This design was run with modified .lib files in place of the original ASAP7 PDK's. Gate delays, capacitances and power were changed (see the excerpt below), so these are not the results of the original ASAP7. The PDK's .lef, .gds and wire RC files are unchanged.

### config.mk
export PLATFORM = asap7
export DESIGN_NAME = sha256_block_padder
export DESIGN_NICKNAME = d
export VERILOG_FILES = /design/src/rtl/sha256_block_padder.sv
export SDC_FILE = /design/constraint.sdc
export NUM_CORES = 1
export LEC_CHECK = 0
export BUFFER_PORTS_ARGS = -buffer_cell BUFx2_ASAP7_75t_R
export CAP_MARGIN = 20
export CORE_MARGIN = 1.5
export CORE_UTILIZATION = 63
export CORNER = TC
export DETAILED_ROUTE_END_ITERATION = 6
export PLACE_DENSITY = 0.92
export SLEW_MARGIN = 20
export SYNTH_ARGS = -nofsm -noshare
export SYNTH_HDL_FRONTEND = slang
export SYNTH_SLANG_ARGS = --single-unit
export TC_NLDM_LIB_FILES = /design/modified/asap7sc7p5t_AO_RVT_TT_nldm_211120.lib /design/modified/asap7sc7p5t_INVBUF_RVT_TT_nldm_220122.lib /design/modified/asap7sc7p5t_OA_RVT_TT_nldm_211120.lib /design/modified/asap7sc7p5t_SIMPLE_RVT_TT_nldm_211120.lib /design/modified/asap7sc7p5t_SEQ_RVT_TT_nldm_220123.lib
### constraint.sdc
# times in ps, capacitances in fF
create_clock -name clk -period 410 [get_ports clk]
set_clock_uncertainty 10 [all_clocks]
set_input_delay 82 -clock clk [delete_from_list [all_inputs] [get_ports clk]]
set_output_delay 82 -clock clk [all_outputs]
set_load 0.5 [all_outputs]
### src/rtl/sha256_block_padder.sv
// sha256_block_padder: buffers a 1..55 byte message and streams one SHA-256 padded 64-byte block.
module sha256_block_padder (
  input  logic       clk,
  input  logic       rst,
  input  logic       i_valid,
  input  logic [7:0] i_data,
  input  logic       i_last,
  output logic       o_ready,
  output logic       o_valid,
  output logic [7:0] o_data,
  output logic       o_first,
  output logic       o_last,
  output logic       o_err
);
  localparam int MAX_LEN = 55;
  typedef enum logic [1:0] {ACCEPT, EMIT, DROP} state_t;
  state_t state, state_nx;
  logic [5:0] len, cnt;
  logic [7:0] mem [0:MAX_LEN-1];
  logic       err, xfer, full;
  logic [7:0] pad_byte;
  assign xfer = i_valid && o_ready;
  assign full = len == 6'(MAX_LEN);
  always_ff @(posedge clk or posedge rst)
    if (rst) state <= ACCEPT;
    else     state <= state_nx;
  always_comb begin
    state_nx = state;
    case (state)
      ACCEPT: state_nx = !xfer ? ACCEPT : full ? (i_last ? ACCEPT : DROP) : (i_last ? EMIT : ACCEPT);
      EMIT:   state_nx = cnt == 6'd63 ? ACCEPT : EMIT;
      DROP:   state_nx = xfer && i_last ? ACCEPT : DROP;
      default: state_nx = ACCEPT;
    endcase
  end
  always_ff @(posedge clk or posedge rst)
    if (rst) begin
      len <= '0;
      cnt <= '0;
      err <= 1'b0;
    end else begin
      err <= state == ACCEPT && xfer && full;
      if (state == ACCEPT && xfer) len <= full ? 6'd0 : len + 6'd1;
      if (state == EMIT) begin
        cnt <= cnt + 6'd1;
        if (cnt == 6'd63) len <= '0;
      end
    end
  // Message storage carries no reset; only bytes below len are ever read.
  always_ff @(posedge clk)
    if (state == ACCEPT && xfer && !full) mem[len] <= i_data;
  // Bit length L*8 <= 440: byte 62 holds bit 8 (L[5]), byte 63 holds L[4:0]<<3.
  always_comb begin
    pad_byte = cnt < len ? mem[cnt] : cnt == len ? 8'h80 : cnt == 6'd62 ? {7'b0, len[5]} :
               cnt == 6'd63 ? {len[4:0], 3'b0} : 8'h00;
    o_ready  = state != EMIT;
    o_valid  = state == EMIT;
    o_data   = o_valid ? pad_byte : 8'h00;
    o_first  = o_valid && cnt == 6'd0;
    o_last   = o_valid && cnt == 6'd63;
    o_err    = err;
  end
endmodule

### asap7_excerpts/config.mk
# From asap7/config.mk (excerpt)
# A value set with ?= is a default, which the design's own settings replace.
export DONT_USE_CELLS          = *x1p*_ASAP7* *xp*_ASAP7*
export DONT_USE_CELLS          += SDF* ICG*
export IO_PLACER_H             ?= M4
export IO_PLACER_V             ?= M5
export MIN_ROUTING_LAYER       ?= M2
export MIN_CLK_ROUTING_LAYER   ?= M4
export MAX_ROUTING_LAYER       ?= M7
### asap7_excerpts/tech.lef
# From asap7/lef/asap7_tech_1x_201209.lef (excerpt)
LAYER M2
  TYPE ROUTING ;
  DIRECTION HORIZONTAL ;
  WIDTH 0.018 ;
  PITCH 0.045 0.036 ;
END M2
LAYER M3
  TYPE ROUTING ;
  DIRECTION VERTICAL ;
  PITCH 0.036 ;
  WIDTH 0.018 ;
END M3
LAYER M4
  TYPE ROUTING ;
  DIRECTION HORIZONTAL ;
  PITCH 0.048 ;
  WIDTH 0.024 ;
END M4
LAYER M5
  TYPE ROUTING ;
  DIRECTION VERTICAL ;
  PITCH 0.048 ;
  WIDTH 0.024 ;
END M5
LAYER M6
  TYPE ROUTING ;
  DIRECTION HORIZONTAL ;
  PITCH 0.064 ;
  WIDTH 0.032 ;
END M6
LAYER M7
  TYPE ROUTING ;
  DIRECTION VERTICAL ;
  PITCH 0.064 ;
  WIDTH 0.032 ;
  TYPE ROUTING ;
  DIRECTION VERTICAL ;
END M7
# From asap7/lef/asap7sc7p5t_28_R_1x_220121a.lef (excerpt)
SITE asap7sc7p5t
  CLASS CORE ;
  SIZE 0.054 BY 0.270 ;
END asap7sc7p5t
### asap7_excerpts/setRC.tcl
# From asap7/setRC.tcl (excerpt)
# Resistance in kohm and capacitance in fF, per um of wire. Final timing uses extracted values instead.
set_layer_rc -layer M2 -resistance 4.62311E-02 -capacitance 1.84542E-01
set_layer_rc -layer M3 -resistance 3.63251E-02 -capacitance 1.53955E-01
set_layer_rc -layer M4 -resistance 2.03083E-02 -capacitance 1.89434E-01
set_layer_rc -layer M5 -resistance 1.93005E-02 -capacitance 1.71593E-01
set_layer_rc -layer M6 -resistance 1.18619E-02 -capacitance 1.76146E-01
set_layer_rc -layer M7 -resistance 1.25311E-02 -capacitance 1.47030E-01
set_wire_rc -signal -resistance 3.23151E-02 -capacitance 1.73323E-01
set_wire_rc -clock -resistance 5.13971E-02 -capacitance 1.44549E-01
### asap7_excerpts/modified/cells.lib
/* Modified .lib (not the original ASAP7 values) */
/* An excerpt, not the whole library; the values are the modified ones that the flow read. Cells:
   for some kinds of gate, the type with the most total area after synthesis of run 1. Some cells of
   the worst setup path after layout of run 1 are included. Delay tables are given for some arcs of
   that path, cut to the rows and columns near its slews and loads. Of an arc's conditions, only
   those that set its delay on the path are kept. The other tables are samples, cut to their first
   index points. Units and nominal conditions, the same in each file, are given once. Other cells,
   attributes and tables are omitted. */
/* /design/modified/asap7sc7p5t_AO_RVT_TT_nldm_211120.lib (modified) */
library (asap7sc7p5t_AO_RVT_TT_nldm_211120) {
  delay_model : table_lookup;
  capacitive_load_unit (1,ff);
  leakage_power_unit : "1pW";
  time_unit : "1ps";
  voltage_unit : "1V";
  nom_voltage : 0.7;
  lu_table_template (delay_template_7x7_x1) {
    variable_1 : input_net_transition;
    variable_2 : total_output_net_capacitance;
  }
  power_lut_template (power_template_7x7_x1) {
    variable_1 : input_transition_time;
    variable_2 : total_output_net_capacitance;
  }
  cell (AO21x1_ASAP7_75t_R) {
    area : 0.08748;
    leakage_power () {
      value : 88.5731;
    }
    pin (Y) {
      direction : output;
      function : "(A1 * A2) + (B)";
      timing () {
        related_pin : "A1";
        timing_sense : positive_unate;
        timing_type : combinational;
        cell_rise (delay_template_7x7_x1) {
          index_1 ("5, 10, 20");
          index_2 ("0.72, 1.44, 2.88");
          values ( \
            "18.3431, 21.9433, 28.4854", \
            "19.5619, 23.1604, 29.6965", \
            "21.8008, 25.4031, 31.9525" \
          );
        }
      }
      internal_power () {
        related_pin : "B";
        when : "(!A1 * !A2)";
        rise_power (power_template_7x7_x1) {
          index_1 ("5, 10");
          index_2 ("0.72, 1.44");
          values ( \
            "0.0889434, 0.0925109", \
            "0.0852826, 0.0886486" \
          );
        }
      }
    }
    pin (A1) {
      direction : input;
      capacitance : 0.517103;
    }
    pin (A2) {
      direction : input;
      capacitance : 0.530119;
    }
    pin (B) {
      direction : input;
      capacitance : 0.530785;
    }
  }
}
/* /design/modified/asap7sc7p5t_INVBUF_RVT_TT_nldm_220122.lib (modified) */
library (asap7sc7p5t_INVBUF_RVT_TT_nldm_211120) {
  lu_table_template (delay_template_7x7_x1) {
    variable_1 : input_net_transition;
    variable_2 : total_output_net_capacitance;
  }
  cell (BUFx10_ASAP7_75t_R) {
    area : 0.20412;
    pin (Y) {
      direction : output;
      function : "A";
      timing () {
        related_pin : "A";
        timing_sense : positive_unate;
        timing_type : combinational;
        cell_fall (delay_template_7x7_x1) {
          index_1 ("20, 40, 80");
          index_2 ("23.04, 46.08, 92.16");
          values ( \
            "35.3723, 43.9446, 59.9305", \
            "42.4637, 50.9985, 67.0149", \
            "53.7529, 62.4659, 78.4968" \
          );
        }
      }
    }
    pin (A) {
      direction : input;
      capacitance : 1.11038;
    }
  }
  cell (BUFx2_ASAP7_75t_R) {
    area : 0.0729;
    leakage_power () {
      value : 55.9347;
    }
    pin (Y) {
      direction : output;
      function : "A";
      timing () {
        related_pin : "A";
        timing_sense : positive_unate;
        timing_type : combinational;
        cell_fall (delay_template_7x7_x1) {
          index_1 ("5, 10");
          index_2 ("1.44, 2.88");
          values ( \
            "18.6537, 21.7329", \
            "20.3558, 23.4569" \
          );
        }
      }
    }
    pin (A) {
      direction : input;
      capacitance : 0.491537;
    }
  }
  cell (INVx1_ASAP7_75t_R) {
    area : 0.04374;
    leakage_power () {
      value : 35.2996;
    }
    pin (Y) {
      direction : output;
      function : "!A";
    }
    pin (A) {
      direction : input;
      capacitance : 0.533138;
    }
  }
  cell (INVx3_ASAP7_75t_R) {
    area : 0.0729;
    pin (Y) {
      direction : output;
      function : "!A";
      timing () {
        related_pin : "A";
        timing_sense : negative_unate;
        timing_type : combinational;
        cell_fall (delay_template_7x7_x1) {
          index_1 ("10, 20, 40");
          index_2 ("2.88, 5.76");
          values ( \
            "10.8493, 14.9287", \
            "14.2841, 19.4614", \
            "18.8787, 25.9871" \
          );
        }
      }
    }
    pin (A) {
      direction : input;
      capacitance : 1.5195;
    }
  }
}
/* /design/modified/asap7sc7p5t_OA_RVT_TT_nldm_211120.lib (modified) */
library (asap7sc7p5t_OA_RVT_TT_nldm_211120) {
  lu_table_template (delay_template_7x7_x1) {
    variable_1 : input_net_transition;
    variable_2 : total_output_net_capacitance;
  }
  cell (OA211x2_ASAP7_75t_R) {
    area : 0.11664;
    leakage_power () {
      value : 60.2095;
    }
    pin (Y) {
      direction : output;
      function : "(A1 * B * C) + (A2 * B * C)";
    }
    pin (A1) {
      direction : input;
      capacitance : 0.502735;
    }
    pin (A2) {
      direction : input;
      capacitance : 0.532415;
    }
    pin (B) {
      direction : input;
      capacitance : 0.405626;
    }
    pin (C) {
      direction : input;
      capacitance : 0.416588;
    }
  }
  cell (OA33x2_ASAP7_75t_R) {
    area : 0.1458;
    pin (Y) {
      direction : output;
      function : "(A1 * B1) + (A1 * B2) + (A1 * B3) + (A2 * B1) + (A2 * B2) + (A2 * B3) + (A3 * B1) + (A3 * B2) + (A3 * B3)";
      timing () {
        related_pin : "A3";
        timing_sense : positive_unate;
        timing_type : combinational;
        when : "(!A1 * !A2 * B1 * B2 * B3)";
        cell_fall (delay_template_7x7_x1) {
          index_1 ("10, 20");
          index_2 ("1.44, 2.88");
          values ( \
            "34.6917, 38.3349", \
            "36.8065, 40.4512" \
          );
        }
      }
    }
    pin (A1) {
      direction : input;
      capacitance : 0.531226;
    }
    pin (A2) {
      direction : input;
      capacitance : 0.500405;
    }
    pin (A3) {
      direction : input;
      capacitance : 0.566954;
    }
    pin (B1) {
      direction : input;
      capacitance : 0.565328;
    }
    pin (B2) {
      direction : input;
      capacitance : 0.545361;
    }
    pin (B3) {
      direction : input;
      capacitance : 0.60262;
    }
  }
}
/* /design/modified/asap7sc7p5t_SIMPLE_RVT_TT_nldm_211120.lib (modified) */
library (asap7sc7p5t_SIMPLE_RVT_TT_nldm_211120) {
  lu_table_template (delay_template_7x7_x1) {
    variable_1 : input_net_transition;
    variable_2 : total_output_net_capacitance;
  }
  power_lut_template (power_template_7x7_x1) {
    variable_1 : input_transition_time;
    variable_2 : total_output_net_capacitance;
  }
  cell (AND3x1_ASAP7_75t_R) {
    area : 0.08748;
    leakage_power () {
      value : 40.304;
    }
    pin (Y) {
      direction : output;
      function : "(A * B * C)";
      timing () {
        related_pin : "C";
        timing_sense : positive_unate;
        timing_type : combinational;
        cell_fall (delay_template_7x7_x1) {
          index_1 ("5, 10, 20");
          index_2 ("0.72, 1.44");
          values ( \
            "16.8961, 19.8942", \
            "18.9364, 21.9239", \
            "22.7462, 25.725" \
          );
        }
      }
    }
    pin (A) {
      direction : input;
      capacitance : 0.471804;
    }
    pin (B) {
      direction : input;
      capacitance : 0.442412;
    }
    pin (C) {
      direction : input;
      capacitance : 0.441832;
    }
  }
  cell (NAND2x1_ASAP7_75t_R) {
    area : 0.08748;
    leakage_power () {
      value : 46.5301;
    }
    pin (Y) {
      direction : output;
      function : "(!A) + (!B)";
      timing () {
        related_pin : "A";
        timing_sense : negative_unate;
        timing_type : combinational;
        cell_rise (delay_template_7x7_x1) {
          index_1 ("5, 10");
          index_2 ("0.72, 1.44");
          values ( \
            "8.40545, 10.8065", \
            "9.79493, 12.2747" \
          );
        }
      }
      internal_power () {
        related_pin : "B";
        rise_power (power_template_7x7_x1) {
          index_1 ("5, 10");
          index_2 ("0.72, 1.44, 2.88");
          values ( \
            "0.11052, 0.114917, 0.118477", \
            "0.106172, 0.109617, 0.113601" \
          );
        }
      }
    }
    pin (A) {
      direction : input;
      capacitance : 0.960478;
    }
    pin (B) {
      direction : input;
      capacitance : 0.960621;
    }
  }
  cell (NOR2x1_ASAP7_75t_R) {
    area : 0.08748;
    leakage_power () {
      value : 53.3408;
    }
    pin (Y) {
      direction : output;
      function : "(!A * !B)";
      timing () {
        related_pin : "A";
        timing_sense : negative_unate;
        timing_type : combinational;
        cell_rise (delay_template_7x7_x1) {
          index_1 ("5, 10");
          index_2 ("0.72, 1.44, 2.88");
          values ( \
            "9.4011, 12.243, 17.8417", \
            "10.9242, 13.7885, 19.4163" \
          );
        }
      }
    }
    pin (A) {
      direction : input;
      capacitance : 1.06144;
    }
    pin (B) {
      direction : input;
      capacitance : 1.07821;
    }
  }
  cell (OR3x1_ASAP7_75t_R) {
    area : 0.08748;
    leakage_power () {
      value : 34.5753;
    }
    pin (Y) {
      direction : output;
      function : "(A) + (B) + (C)";
    }
    pin (A) {
      direction : input;
      capacitance : 0.63883;
    }
    pin (B) {
      direction : input;
      capacitance : 0.597307;
    }
    pin (C) {
      direction : input;
      capacitance : 0.597616;
    }
  }
  cell (OR4x1_ASAP7_75t_R) {
    area : 0.10206;
    pin (Y) {
      direction : output;
      function : "(A) + (B) + (C) + (D)";
      timing () {
        related_pin : "B";
        timing_sense : positive_unate;
        timing_type : combinational;
        cell_fall (delay_template_7x7_x1) {
          index_1 ("10, 20");
          index_2 ("1.44, 2.88");
          values ( \
            "48.1095, 56.1555", \
            "50.7571, 58.8023" \
          );
        }
      }
    }
    pin (A) {
      direction : input;
      capacitance : 0.643869;
    }
    pin (B) {
      direction : input;
      capacitance : 0.596003;
    }
    pin (C) {
      direction : input;
      capacitance : 0.591599;
    }
    pin (D) {
      direction : input;
      capacitance : 0.612611;
    }
  }
  cell (TIEHIx1_ASAP7_75t_R) {
    area : 0.04374;
    leakage_power () {
      value : 0.491026;
    }
    pin (H) {
      direction : output;
      function : "1";
    }
  }
  cell (XNOR2x2_ASAP7_75t_R) {
    area : 0.16038;
    leakage_power () {
      value : 177.403;
    }
    pin (Y) {
      direction : output;
      function : "(A * B) + (!A * !B)";
      timing () {
        related_pin : "A";
        timing_sense : positive_unate;
        timing_type : combinational;
        when : "B";
        cell_rise (delay_template_7x7_x1) {
          index_1 ("5, 10, 20");
          index_2 ("1.44, 2.88");
          values ( \
            "21.4503, 25.0704", \
            "22.5813, 26.2009", \
            "24.7835, 28.391" \
          );
        }
      }
    }
    pin (A) {
      direction : input;
      capacitance : 0.972655;
    }
    pin (B) {
      direction : input;
      capacitance : 0.940348;
    }
  }
}
/* /design/modified/asap7sc7p5t_SEQ_RVT_TT_nldm_220123.lib (modified) */
library (asap7sc7p5t_SEQ_RVT_TT_nldm_220123) {
  lu_table_template (delay_template_7x7) {
    variable_1 : input_net_transition;
    variable_2 : total_output_net_capacitance;
  }
  power_lut_template (passive_power_template_7x1) {
    variable_1 : input_transition_time;
  }
  cell (DFFASRHQNx1_ASAP7_75t_R) {
    area : 0.37908;
    pin (QN) {
      direction : output;
      function : "IQN";
      timing () {
        related_pin : "CLK";
        timing_sense : non_unate;
        timing_type : rising_edge;
        cell_rise (delay_template_7x7) {
          index_1 ("10, 20");
          index_2 ("2.88, 5.76");
          values ( \
            "52.0497, 63.054", \
            "54.6732, 65.6737" \
          );
        }
      }
    }
    pin (CLK) {
      direction : input;
      capacitance : 0.481415;
    }
    pin (D) {
      direction : input;
      capacitance : 0.584146;
    }
    pin (RESETN) {
      direction : input;
      capacitance : 0.769382;
    }
    pin (SETN) {
      direction : input;
      capacitance : 1.12263;
    }
    ff (IQN,IQNN) {
      clear : "!SETN";
      clocked_on : "CLK";
      next_state : "!D";
      preset : "!RESETN";
    }
  }
  cell (DFFHQNx1_ASAP7_75t_R) {
    area : 0.2916;
    leakage_power () {
      value : 105.679;
    }
    pin (QN) {
      direction : output;
      function : "IQN";
    }
    pin (CLK) {
      direction : input;
      capacitance : 0.493725;
      internal_power () {
        when : "(!D * !QN)";
        fall_power (passive_power_template_7x1) {
          index_1 ("5, 10, 20");
          values ( \
            "0.619744, 0.616037, 0.609666" \
          );
        }
      }
    }
    pin (D) {
      direction : input;
      capacitance : 0.581175;
    }
    ff (IQN,IQNN) {
      clocked_on : "CLK";
      next_state : "!D";
    }
  }
}
The following results are with the modified .lib, not the original.
# [The excerpt's cells in the synthesized netlist of run 1]
[synth_cells_by_type] cell="DFFHQNx1" n=440 total_area_um2=128.304
[synth_cells_by_type] cell="NAND2x1" n=351 total_area_um2=30.705
[synth_cells_by_type] cell="AO21x1" n=344 total_area_um2=30.093
[synth_cells_by_type] cell="NOR2x1" n=296 total_area_um2=25.894
[synth_cells_by_type] cell="OA211x2" n=210 total_area_um2=24.494
[synth_cells_by_type] cell="BUFx2" n=152 total_area_um2=11.081
[synth_cells_by_type] cell="INVx1" n=217 total_area_um2=9.492
[synth_cells_by_type] cell="DFFASRHQNx1" n=15 total_area_um2=5.686
[synth_cells_by_type] cell="OA33x2" n=34 total_area_um2=4.957
[synth_cells_by_type] cell="AND3x1" n=50 total_area_um2=4.374
[synth_cells_by_type] cell="OR3x1" n=35 total_area_um2=3.062
[synth_cells_by_type] cell="XNOR2x2" n=9 total_area_um2=1.443
[synth_cells_by_type] cell="OR4x1" n=12 total_area_um2=1.225
[synth_cells_by_type] cell="TIEHIx1" n=1 total_area_um2=0.044
[synth_cells_by_type] cell="types not in the excerpt (23)" n=372 total_area_um2=38.987
[synth_cells_by_type] cell="all cells" n=2538 total_area_um2=319.841

# [Slew, load and delay along the final worst setup path of run 1]
# Loads are pin plus wire capacitance. Wire resistance can move a delay away from a plain table lookup.
[layout_path_start] path_kind="register -> output" launch_clock_arrival_ps=97.6
[layout_path_arcs] cell="DFFASRHQNx1" arc="CLK -> QN" edge_in_out="rise -> rise" input_wire_delay_ps=0.0 in_slew_ps=17.4 load_fF=3.68 arc_delay_ps=56.9
[layout_path_arcs] cell="INVx3" arc="A -> Y" edge_in_out="rise -> fall" input_wire_delay_ps=0.2 in_slew_ps=36.8 load_fF=5.66 arc_delay_ps=24.2
[layout_path_arcs] cell="BUFx10" arc="A -> Y" edge_in_out="fall -> fall" input_wire_delay_ps=1.2 in_slew_ps=29.0 load_fF=25.83 arc_delay_ps=32.2
[layout_path_arcs] cell="OA211x2" arc="C -> Y" edge_in_out="fall -> fall" input_wire_delay_ps=19.1 in_slew_ps=65.2 load_fF=0.99 arc_delay_ps=48.9
[layout_path_arcs] cell="OA33x2" arc="A3 -> Y" edge_in_out="fall -> fall" input_wire_delay_ps=0.1 in_slew_ps=12.4 load_fF=0.66 arc_delay_ps=33.2
[layout_path_arcs] cell="AND3x1" arc="C -> Y" edge_in_out="fall -> fall" input_wire_delay_ps=0.0 in_slew_ps=12.1 load_fF=1.15 arc_delay_ps=21.5
[layout_path_arcs] cell="OR4x1" arc="B -> Y" edge_in_out="fall -> fall" input_wire_delay_ps=0.2 in_slew_ps=12.9 load_fF=2.10 arc_delay_ps=52.4
[layout_path_arcs] cell="OA21x2" arc="A2 -> Y" edge_in_out="fall -> fall" input_wire_delay_ps=0.3 in_slew_ps=29.9 load_fF=1.17 arc_delay_ps=26.0
[layout_path_arcs] cell="BUFx2" arc="A -> Y" edge_in_out="fall -> fall" input_wire_delay_ps=0.1 in_slew_ps=9.1 load_fF=0.74 arc_delay_ps=18.5
[layout_path_end] arrival_time_ps=432.8 t_required_ps=318.0 path_slack_ps=-114.8

The following results are with the modified .lib, not the original.
==> results of run 1 <==
power by group:
group / total (mW) / switching [mW] / internal, mW
clock: 0.925 / 0.483 / 0.442
sequential: 2.04 / 0.186 / 1.85
combinational: 2.24 / 1.17 / 1.07
cell usage after synthesis, types with 4 or more instances:
cell         instances  area, sq um
DFFHQNx1           440          128
NAND2x1            351         30.7
AO21x1             344         30.1
NOR2x1             296         25.9
INVx1              217         9.49
OA211x2            210         24.5
OA21x2             156         15.9
BUFx2              152         11.1
BUFx3               55         4.81
AND3x1              50         4.37
OR3x1               35         3.06
OA33x2              34         4.96
AND2x2              32         2.80
BUFx6f              23         3.35
OR2x2               21         1.84
AND4x1              20         2.04
NOR2x2              16         2.33
DFFASRHQNx1         15         5.69
OR4x1               12         1.22
OAI21x1             10         1.17
XNOR2x2              9         1.44
AO221x1              7         1.02
INVx2                6        0.350
BUFx4f               4        0.467
worst reg2reg max path, delay by kind of cell (launching register included):
family | cells | stage delay, ps
buf+inv | 3 | 103
compound gates | 1 | 21
flops | 1 | 62
simple gates | 4 | 166
metrics by stage:
| stage | instances | utilization, % | power, mW |
|---|---|---|---|
| 2_1_floorplan | 2552 | - | 3.75 |
| 3_3_place_gp | 2634 | 63.6 | 4.18 |
| 3_5_place_dp | 2634 | 63.6 | 4.21 |
| 4_1_cts | 2688 | 66.1 | 5.15 |
| 5_1_grt | 2690 | 66.2 | 5.32 |
| 6_report | 2690 | 66.2 | 5.20 |
flip-flops by register name, summed over array words and instances (netlist names):
name	count
cnt	6
state	2
len	6
o_err	1
mem	440
cell families (layout without fill, tap and decap cells):
family                    count (synthesis)  after routing
AOI/OAI and AO/OA                       773            773
other                                     1             15
buffers and inverters                   457            429
and+or+nand+nor                         842            842
DFF                                     455            455
xor gates and xnor gates                 10             10
cells in the final DEF, fill, tap and decap left out, types with 4 or more instances in the layout:
cell type    count
DFFHQNx1       440
NAND2x1        351
AO221x1          7
NOR2x2          16
BUFx6f          34
BUFx4f           6
INVx2            8
AO21x1         344
BUFx16f         24
AND3x1          49
INVx1          215
INVx4            4
BUFx3           83
NOR2x1         296
OA33x2          34
XNOR2x2          9
AND4x1          19
BUFx12f         11
OA21x2         156
OR2x2           21
OA211x2        210
INVx3            4
DFFASRHQNx1     15
BUFx2           27
OAI21x1         10
OR3x1           35
AND2x2          32
OR4x1           12
TIEHIx1         15
worst max path at each step:
stage,start,cells past startpoint,to
after floorplan,len[3]$_DFF_PP0_,8,o_data[7]
after global placement,cnt[1]$_DFFE_PP0P_,9,o_data[0]
after detailed placement,cnt[1]$_DFFE_PP0P_,9,o_data[0]
after CTS,cnt[1]$_DFFE_PP0P_,10,o_data[5]
after global routing,cnt[1]$_DFFE_PP0P_,10,o_data[5]
final,cnt[0]$_DFFE_PP0P_,8,o_data[0]
per-layer routing:
layer,GRT usage [%],up-vias
M1,-,8369
M2,28.7,11827
M3,26.3,1888
M4,2.92,191
M5,2.34,4
M6,0,0
M7,0,-
final cells by class:
class	count	area, sq um
fill	2177	170
multi-input combinational	1625	156
sequential	455	134
timing repair buffer	158	17.7
inverter	223	9.90
clock buffer	33	8.78
tap	166	4.84
clock inverter	15	1.92
tie	15	0.656
repair_timing:
action,4_1_cts,5_1_grt
setup buffers,6,2
pin swaps,3,0
gates resized for setup,17,6
endpoints found under the setup margin,10,10
==> results.tsv, run 1 <==
metric	value	unit
dr.pass1.iters	4	
reg2reg_depth	8	
crit_buf_inv	3	
synth_compound_area_share	24.8	%
grt_pass1_vias	19996	
fin_crit_sh	128	%
final_cell_area	334	sq um
arrival	433	ps
slew_headroom	40.0	%
wl_m3	3440	um
drt-initial-drc-count	629	
rsz0062_at_grt	yes	
post_drt_wl_per_cell	2.55	um
hold_start	i_last	
min_period	525	ps
initial_utilization	63.4	%
required	318	ps
crit_chain	INVx3 -> BUFx10 -> OA211x2 -> OA33x2 -> AND3x1 -> OR4x1 -> OA21x2 -> BUFx2	
diodes	0	
ys_warn_count	1	
path_class	register to output port	
place_congestion	0.615	
cts_max_level	1	
clkLatencyLatePin	99	ps
overflow	0	
post_dp_cell_area	321	sq um
fin_hold_ws	16.6	ps
cts_sinks	455	
synth_comb_area_leader	compound AO/OA/AOI/OAI gates	
drive_gt1_share	27.7	%
cp_max_fo	41	
synth_area	320	sq um
io_pins	25	
cp-start-kind	register	
finalHoldViolations	0	
die_area	652	sq um
peakVddDrop	6.38	mV
vias_per_cell	8.28	
p_leak	146	nW
highest_layer	M6	
reg2reg_to	mem[52][2]$_DFFE_PP_	
postSynthCellCount	2538	
wl_m2	2170	um
track_usage	12.4	%
dp_hpwl	4640	um
finalSetupViolations	10	
nNetsFinal	2516	
r2r_setup_slack	35	ps
wl_m4	1050	um
grt_first_pass_wirelength	10600	um
ys.flop_type	DFFHQNx1	
synth.distinct_cells	37	
crit_family	compound AO/OA/AOI/OAI gates	
synthSimpleGateAreaFrac	23.5	%
ctsRootBufferMaster	BUFx8	
syn_to_final_growth	4.49	%
numPortBuffers	24	
wl	6870	um
drv_slew	0	
grt_max_degree	42	
crit_slowest_cell	DFFASRHQNx1	
cts_tree	done	
violations	negative setup slack	
yosys_register_bits	455	
syn_avg_cell_area	0.126	sq um
min_to	state[1]$_DFF_PP0_	
cp-end-kind	output port	
num_vias	22279	
p_per_area	15600	nW/um^2
ys_seq_area_share	41.9	%
fmax	1910	MHz
synth_fa_ha_area_share	0	%
die_w	25.5	um
setup_slack	-115	ps
drtAntennaViolNets	0	
finalSetupTns	-930	ps
pre_cts_ws	-3.90	ps
cpPeakStageDelay	57	ps
ys_async_sr_fraction	3.30	%
die_h	25.5	um
core_area	505	sq um
placementRows	83	
path_clk_slew	18	ps
maxCapViolCount	0	
status	finished with violations	
min_path_type	input pin to register	
r2r_start	len[1]$_DFF_PP0_	
synthXorXnorAreaFrac	0.501	%
clockBufferDepth	3	
worstHoldPathCells	3	
cts_hold_buf	0	
numCtsBuffers	26	
worstMarginPinSlew	192	ps
drc	0	
(Power assumes the default switching activity.)
==> run 2: changes to the inputs <==
--- a/config.mk
+++ b/config.mk
@@ -8,10 +8,11 @@
 export BUFFER_PORTS_ARGS = -buffer_cell BUFx2_ASAP7_75t_R
 export CAP_MARGIN = 20
 export CORE_MARGIN = 1.5
-export CORE_UTILIZATION = 63
+export CORE_UTILIZATION = 50
 export CORNER = TC
 export DETAILED_ROUTE_END_ITERATION = 6
-export PLACE_DENSITY = 0.92
+export PLACE_DENSITY = 0.78
+export SKIP_LAST_GASP = 1
 export SLEW_MARGIN = 20
 export SYNTH_ARGS = -nofsm -noshare
 export SYNTH_HDL_FRONTEND = slang
The following results are with the modified .lib, not the original.
==> results.tsv, run 2 (synthesized netlist as in run 1, its figures left out) <==
metric	value	unit
status	finished with violations	
violations	negative setup slack	
slew_headroom	41.1	%
layout_commonest_cell	DFFHQNx1	
num_vias	21993	
top_register	mem	
path_class	register to output port	
core_area	635	sq um
wl	6970	um
drv_slew	0	
final_cell_area	340	sq um
min_path_type	input pin to register	
diodes	0	
fin_hold_ws	21.8	ps
vias_per_cell	7.93	
clockBufferDepth	3	
cts_max_level	1	
finalSetupViolations	9	
crit_chain	BUFx6f -> BUFx10 -> NAND2x1 -> OA211x2 -> OA21x2 -> OR4x1 -> AND4x1 -> OR3x2 -> BUFx3	
maxCapViolCount	0	
min_period	523	ps
path_clk_slew	18	ps
seqCellArea	134	sq um
placementRows	93	
initial_utilization	50.4	%
mostFrequentLayoutCells	DFFHQNx1, NAND2x1, AO21x1	
peakVddDrop	5.27	mV
cp-end-kind	output port	
overflow	0	
drtAntennaViolNets	0	
post_drt_wl_per_cell	2.51	um
drive_gt1_share	28.2	%
grt_pass1_vias	19588	
post_dp_cell_area	322	sq um
place_congestion	0.604	
p_leak	148	nW
fmax	1910	MHz
io_pins	25	
die_area	800	sq um
nFillCells	2870	
p_per_area	15600	nW/um^2
cts_sinks	455	
setup_slack	-113	ps
cp_max_fo	27	
die_w	28.3	um
rsz0062_at_grt	yes	
dp_hpwl	4690	um
dr.pass1.iters	4	
grt_first_pass_wirelength	10600	um
crit_buf_inv	3	
p_total	5.29	mW
cpPeakStageDelay	56	ps
largest_reg_flops	440	
numPortBuffers	24	
ctsRootBufferMaster	BUFx8	
finalHoldViolations	0	
cts_hold_buf	0	
cp-start-kind	register	
fin_crit_sh	128	%
drc	0	
arrival	431	ps
nNetsFinal	2534	
track_usage	10.1	%
pre_cts_ws	-10.6	ps
required	318	ps
crit_family	simple AND/OR/NAND/NOR gates	
clkLatencyLatePin	97	ps
multi_input_area	157	sq um
cts_tree	done	
post-route-util	53.5	%
worstMarginPinSlew	188	ps
numCtsBuffers	27	
syn_to_final_growth	6.18	%
grt_max_degree	39	
reg.largest.list	mem (440), cnt (6), len (6)	
drt-initial-drc-count	629	
crit_slowest_cell	DFFASRHQNx1	
die_h	28.3	um
-- run 2: cell count changes in the layout (fill, tap and decap cells not counted), moves of 2 or more --
cell,delta
CKINVDCx5p33,+2
BUFx12f,+3
BUFx6f,+7
BUFx4f,-3
BUFx2,-7
BUFx3,+11
INVx3,+3
-- run 2: power breakdown --
group          internal [mW]  total, mW  leakage [nW]  switching, mW
clock network          0.434      0.927          7.01          0.493
logic                   1.12       2.33          95.0           1.21
registers               1.85       2.03          45.6          0.184
total                   3.41       5.29           148           1.89
-- run 2: path summary, 6_finish.rpt --
path | slack, ps | cells after the start | endpoint | startpoint
min in group asynchronous | 26 | 2 | o_err$_DFF_PP0_ | rst
setup reg to reg | 34 | 7 | mem[42][6]$_DFFE_PP_ | len[1]$_DFF_PP0_
max in group asynchronous | 325 | 2 | cnt[2]$_DFFE_PP0P_ | rst
hold reg to reg | 41 | 2 | mem[39][6]$_DFFE_PP_ | mem[39][6]$_DFFE_PP_
hold / removal | 22 | 3 | state[1]$_DFF_PP0_ | i_last
setup / recovery | -113 | 9 | o_data[7] | cnt[1]$_DFFE_PP0P_
-- run 2: worst min-delay path, stage by stage --
cell	delay (ps)
BUFx2	17
AO221x1	29
INVx1	11
-- run 2: what timing repair did --
| item | CTS | global route |
|---|---|---|
| resized for setup | 34 | 30 |
| gates cloned | 3 | 3 |
| pin swaps | 7 | 8 |
| setup endpoints to repair | 10 | 10 |
| setup buffers | 17 | 11 |
-- run 2: per-layer routing --
metal | routed length (um) | track usage [%]
M2 | 2560 | 24.5
M3 | 3450 | 21.2
M4 | 830 | 1.85
M5 | 135 | 1.22
M6 | 1 | 0
M7 | 0 | 0
-- run 2: cell type report --
class	instances	area share, %
Timing Repair Buffer	175	5.98
Clock inverter	20	0.859
Clock buffer	29	2.48
Sequential cell	455	39.5
Tie cell	15	0.193
Tap cell	233	2.00
Inverter	223	2.92
Multi-Input combinational cell	1625	46.1
-- run 2: through the flow --
step / setup TNS (ps) / cells
after CTS: -954 / 2763
after global routing: -1044 / 2775
after floorplan: 0 / 2552
after detailed placement: -47.7 / 2694
after global placement: -33.4 / 2694
final: -944 / 2775
==> run 3: changes to the inputs <==
--- a/config.mk
+++ b/config.mk
@@ -7,11 +7,13 @@
 export LEC_CHECK = 0
 export BUFFER_PORTS_ARGS = -buffer_cell BUFx2_ASAP7_75t_R
 export CAP_MARGIN = 20
+export CORE_ASPECT_RATIO = 0.5
 export CORE_MARGIN = 1.5
 export CORE_UTILIZATION = 50
 export CORNER = TC
 export DETAILED_ROUTE_END_ITERATION = 6
 export PLACE_DENSITY = 0.78
+export RECOVER_POWER = 25
 export SKIP_LAST_GASP = 1
 export SLEW_MARGIN = 20
 export SYNTH_ARGS = -nofsm -noshare
The following results are with the modified .lib, not the original.
==> results.tsv, run 3 (synthesized netlist as in run 1, its figures left out) <==
metric	value	unit
status	finished with violations	
violations	negative setup slack	
numCtsBuffers	24	
post-route-util	52.8	%
path_class	register to output port	
diodes	0	
largest_reg_flops	440	
combPwrFrac	43.1	%
drv_slew	0	
io_pins	25	
layout_commonest_cell	DFFHQNx1	
pwr-share-clk	17.1	%
grt_first_pass_wirelength	10300	um
cp-start-kind	register	
reg2reg_depth	7	
dp_hpwl	4560	um
cts_max_level	1	
die_h	20.9	um
drt-initial-drc-count	614	
wl	6720	um
swShare	35.5	%
path_clk_slew	20	ps
m4_usage	2.24	%
arrival	428	ps
finalHoldViolations	0	
num_vias	21889	
fmax	1920	MHz
cts_tree	done	
worstHoldPathCells	3	
cts_sinks	455	
syn_to_final_growth	3.64	%
min_period	520	ps
die_w	38.8	um
fin_crit_sh	127	%
cp-end-kind	output port	
slew_headroom	37.3	%
clockBufferDepth	3	
peakVddDrop	5.47	mV
r2r_setup_slack	32	ps
cts_hold_buf	0	
p_total	5.08	mW
rsz0062_at_grt	yes	
power.switching	1.80	mW
overflow	0	
pre_cts_ws	-5.38	ps
ctsRootBufferMaster	BUFx8	
post_drt_wl_per_cell	2.50	um
initial_utilization	51.0	%
placementRows	65	
use_m2	24.4	%
final_cell_area	331	sq um
vias_per_cell	8.15	
p_leak	144	nW
finalSetupViolations	9	
fin_hold_ws	13.9	ps
clkLatencyLatePin	98	ps
drc	0	
place_congestion	0.589	
use_m3	19.3	%
grt_pass1_vias	18912	
reg.largest.list	mem (440), cnt (6), len (6)	
maxCapViolCount	0	
die_area	810	sq um
track_usage	9.70	%
p_per_area	15300	nW/um^2
top_register	mem	
drive_gt1_share	27.6	%
cp_max_fo	14	
required	318	ps
worstMarginPinSlew	201	ps
drtAntennaViolNets	0	
min_path_type	input pin to register	
dr.pass1.iters	4	
core_area	627	sq um
setup_slack	-110	ps
mostFrequentLayoutCells	DFFHQNx1, NAND2x1, AO21x1	
seqPwrFrac	39.8	%
p_int	3.28	mW
numPortBuffers	24	
grt_max_degree	47	
top_usage_layer	M2	
nNetsFinal	2516	
post_dp_cell_area	321	sq um
-- run 3: cell types whose count changed in the layout (fill, tap and decap cells not counted), moves of 2 or more --
| cell | previous run | this run |
|---|---|---|
| BUFx3 | 94 | 75 |
| BUFx2 | 20 | 36 |
| BUFx12f | 14 | 1 |
| BUFx6f | 41 | 44 |
| CKINVDCx5p33 | 3 | 0 |
| BUFx10 | 3 | 1 |
| BUFx16f | 24 | 22 |
| INVx2 | 9 | 7 |
-- run 3: per-stage QoR --
stage / setup TNS, ps / std cells
detailed placement: -16.2 / 2631
floorplan: 0 / 2552
global route: -1026 / 2685
finish: -920 / 2685
global placement: -11.7 / 2631
CTS: -914 / 2680
-- run 3: area by class of cell --
type | instances | area, sq um
clock buffers | 28 | 7.86
well taps | 163 | 4.75
clock inverters | 16 | 1.31
tie cells | 15 | 0.656
multi-input cells | 1625 | 157
fillers | 3067 | 296
inverters | 223 | 9.89
flip-flops and latches | 455 | 134
repair buffers | 160 | 16.5
-- run 3: path summary, 6_finish.rpt --
path,start,end
max reg2reg,len[1]$_DFF_PP0_,mem[42][0]$_DFFE_PP_
min reg2reg,mem[47][2]$_DFFE_PP_,mem[47][2]$_DFFE_PP_
max,cnt[1]$_DFFE_PP0P_,o_data[7]
min,i_last,state[1]$_DFF_PP0_
max in group asynchronous,rst,cnt[0]$_DFFE_PP0P_
min in group asynchronous,rst,o_err$_DFF_PP0_
-- run 3: power groups by stage --
stage	Combinational, mW	Sequential, mW	Clock [mW]
after global placement	2.12	2.07	0
after global routing	2.28	2.03	0.905
after floorplan	1.70	2.05	0
after detailed placement	2.14	2.07	0
after CTS	2.17	2.03	0.867
final	2.19	2.02	0.869
-- run 3: critical path, cell delays in order, from the launching register on --
cell	delay, ps
DFFASRHQNx1	50
BUFx6f	29
BUFx6f	30
BUFx6f	27
NAND2x1	7
OA211x2	30
OA33x2	33
AND3x1	28
OA21x2	24
OR3x2	42
BUFx2	22
-- run 3: timing repair --
item | in CTS | in global routing
pin swaps | 0 | 2
setup buffers | 4 | 5
resized for setup | 9 | 5
gates cloned | 1 | 0
endpoints found under the setup margin | 10 | 10
-- run 3: per-layer routing --
metal  wire (um)  up-vias
M6             6        0
M7             0        -
M1             -     8367
M2          2630    12030
M4           837      106
M3          3140     1380
M5            99        6
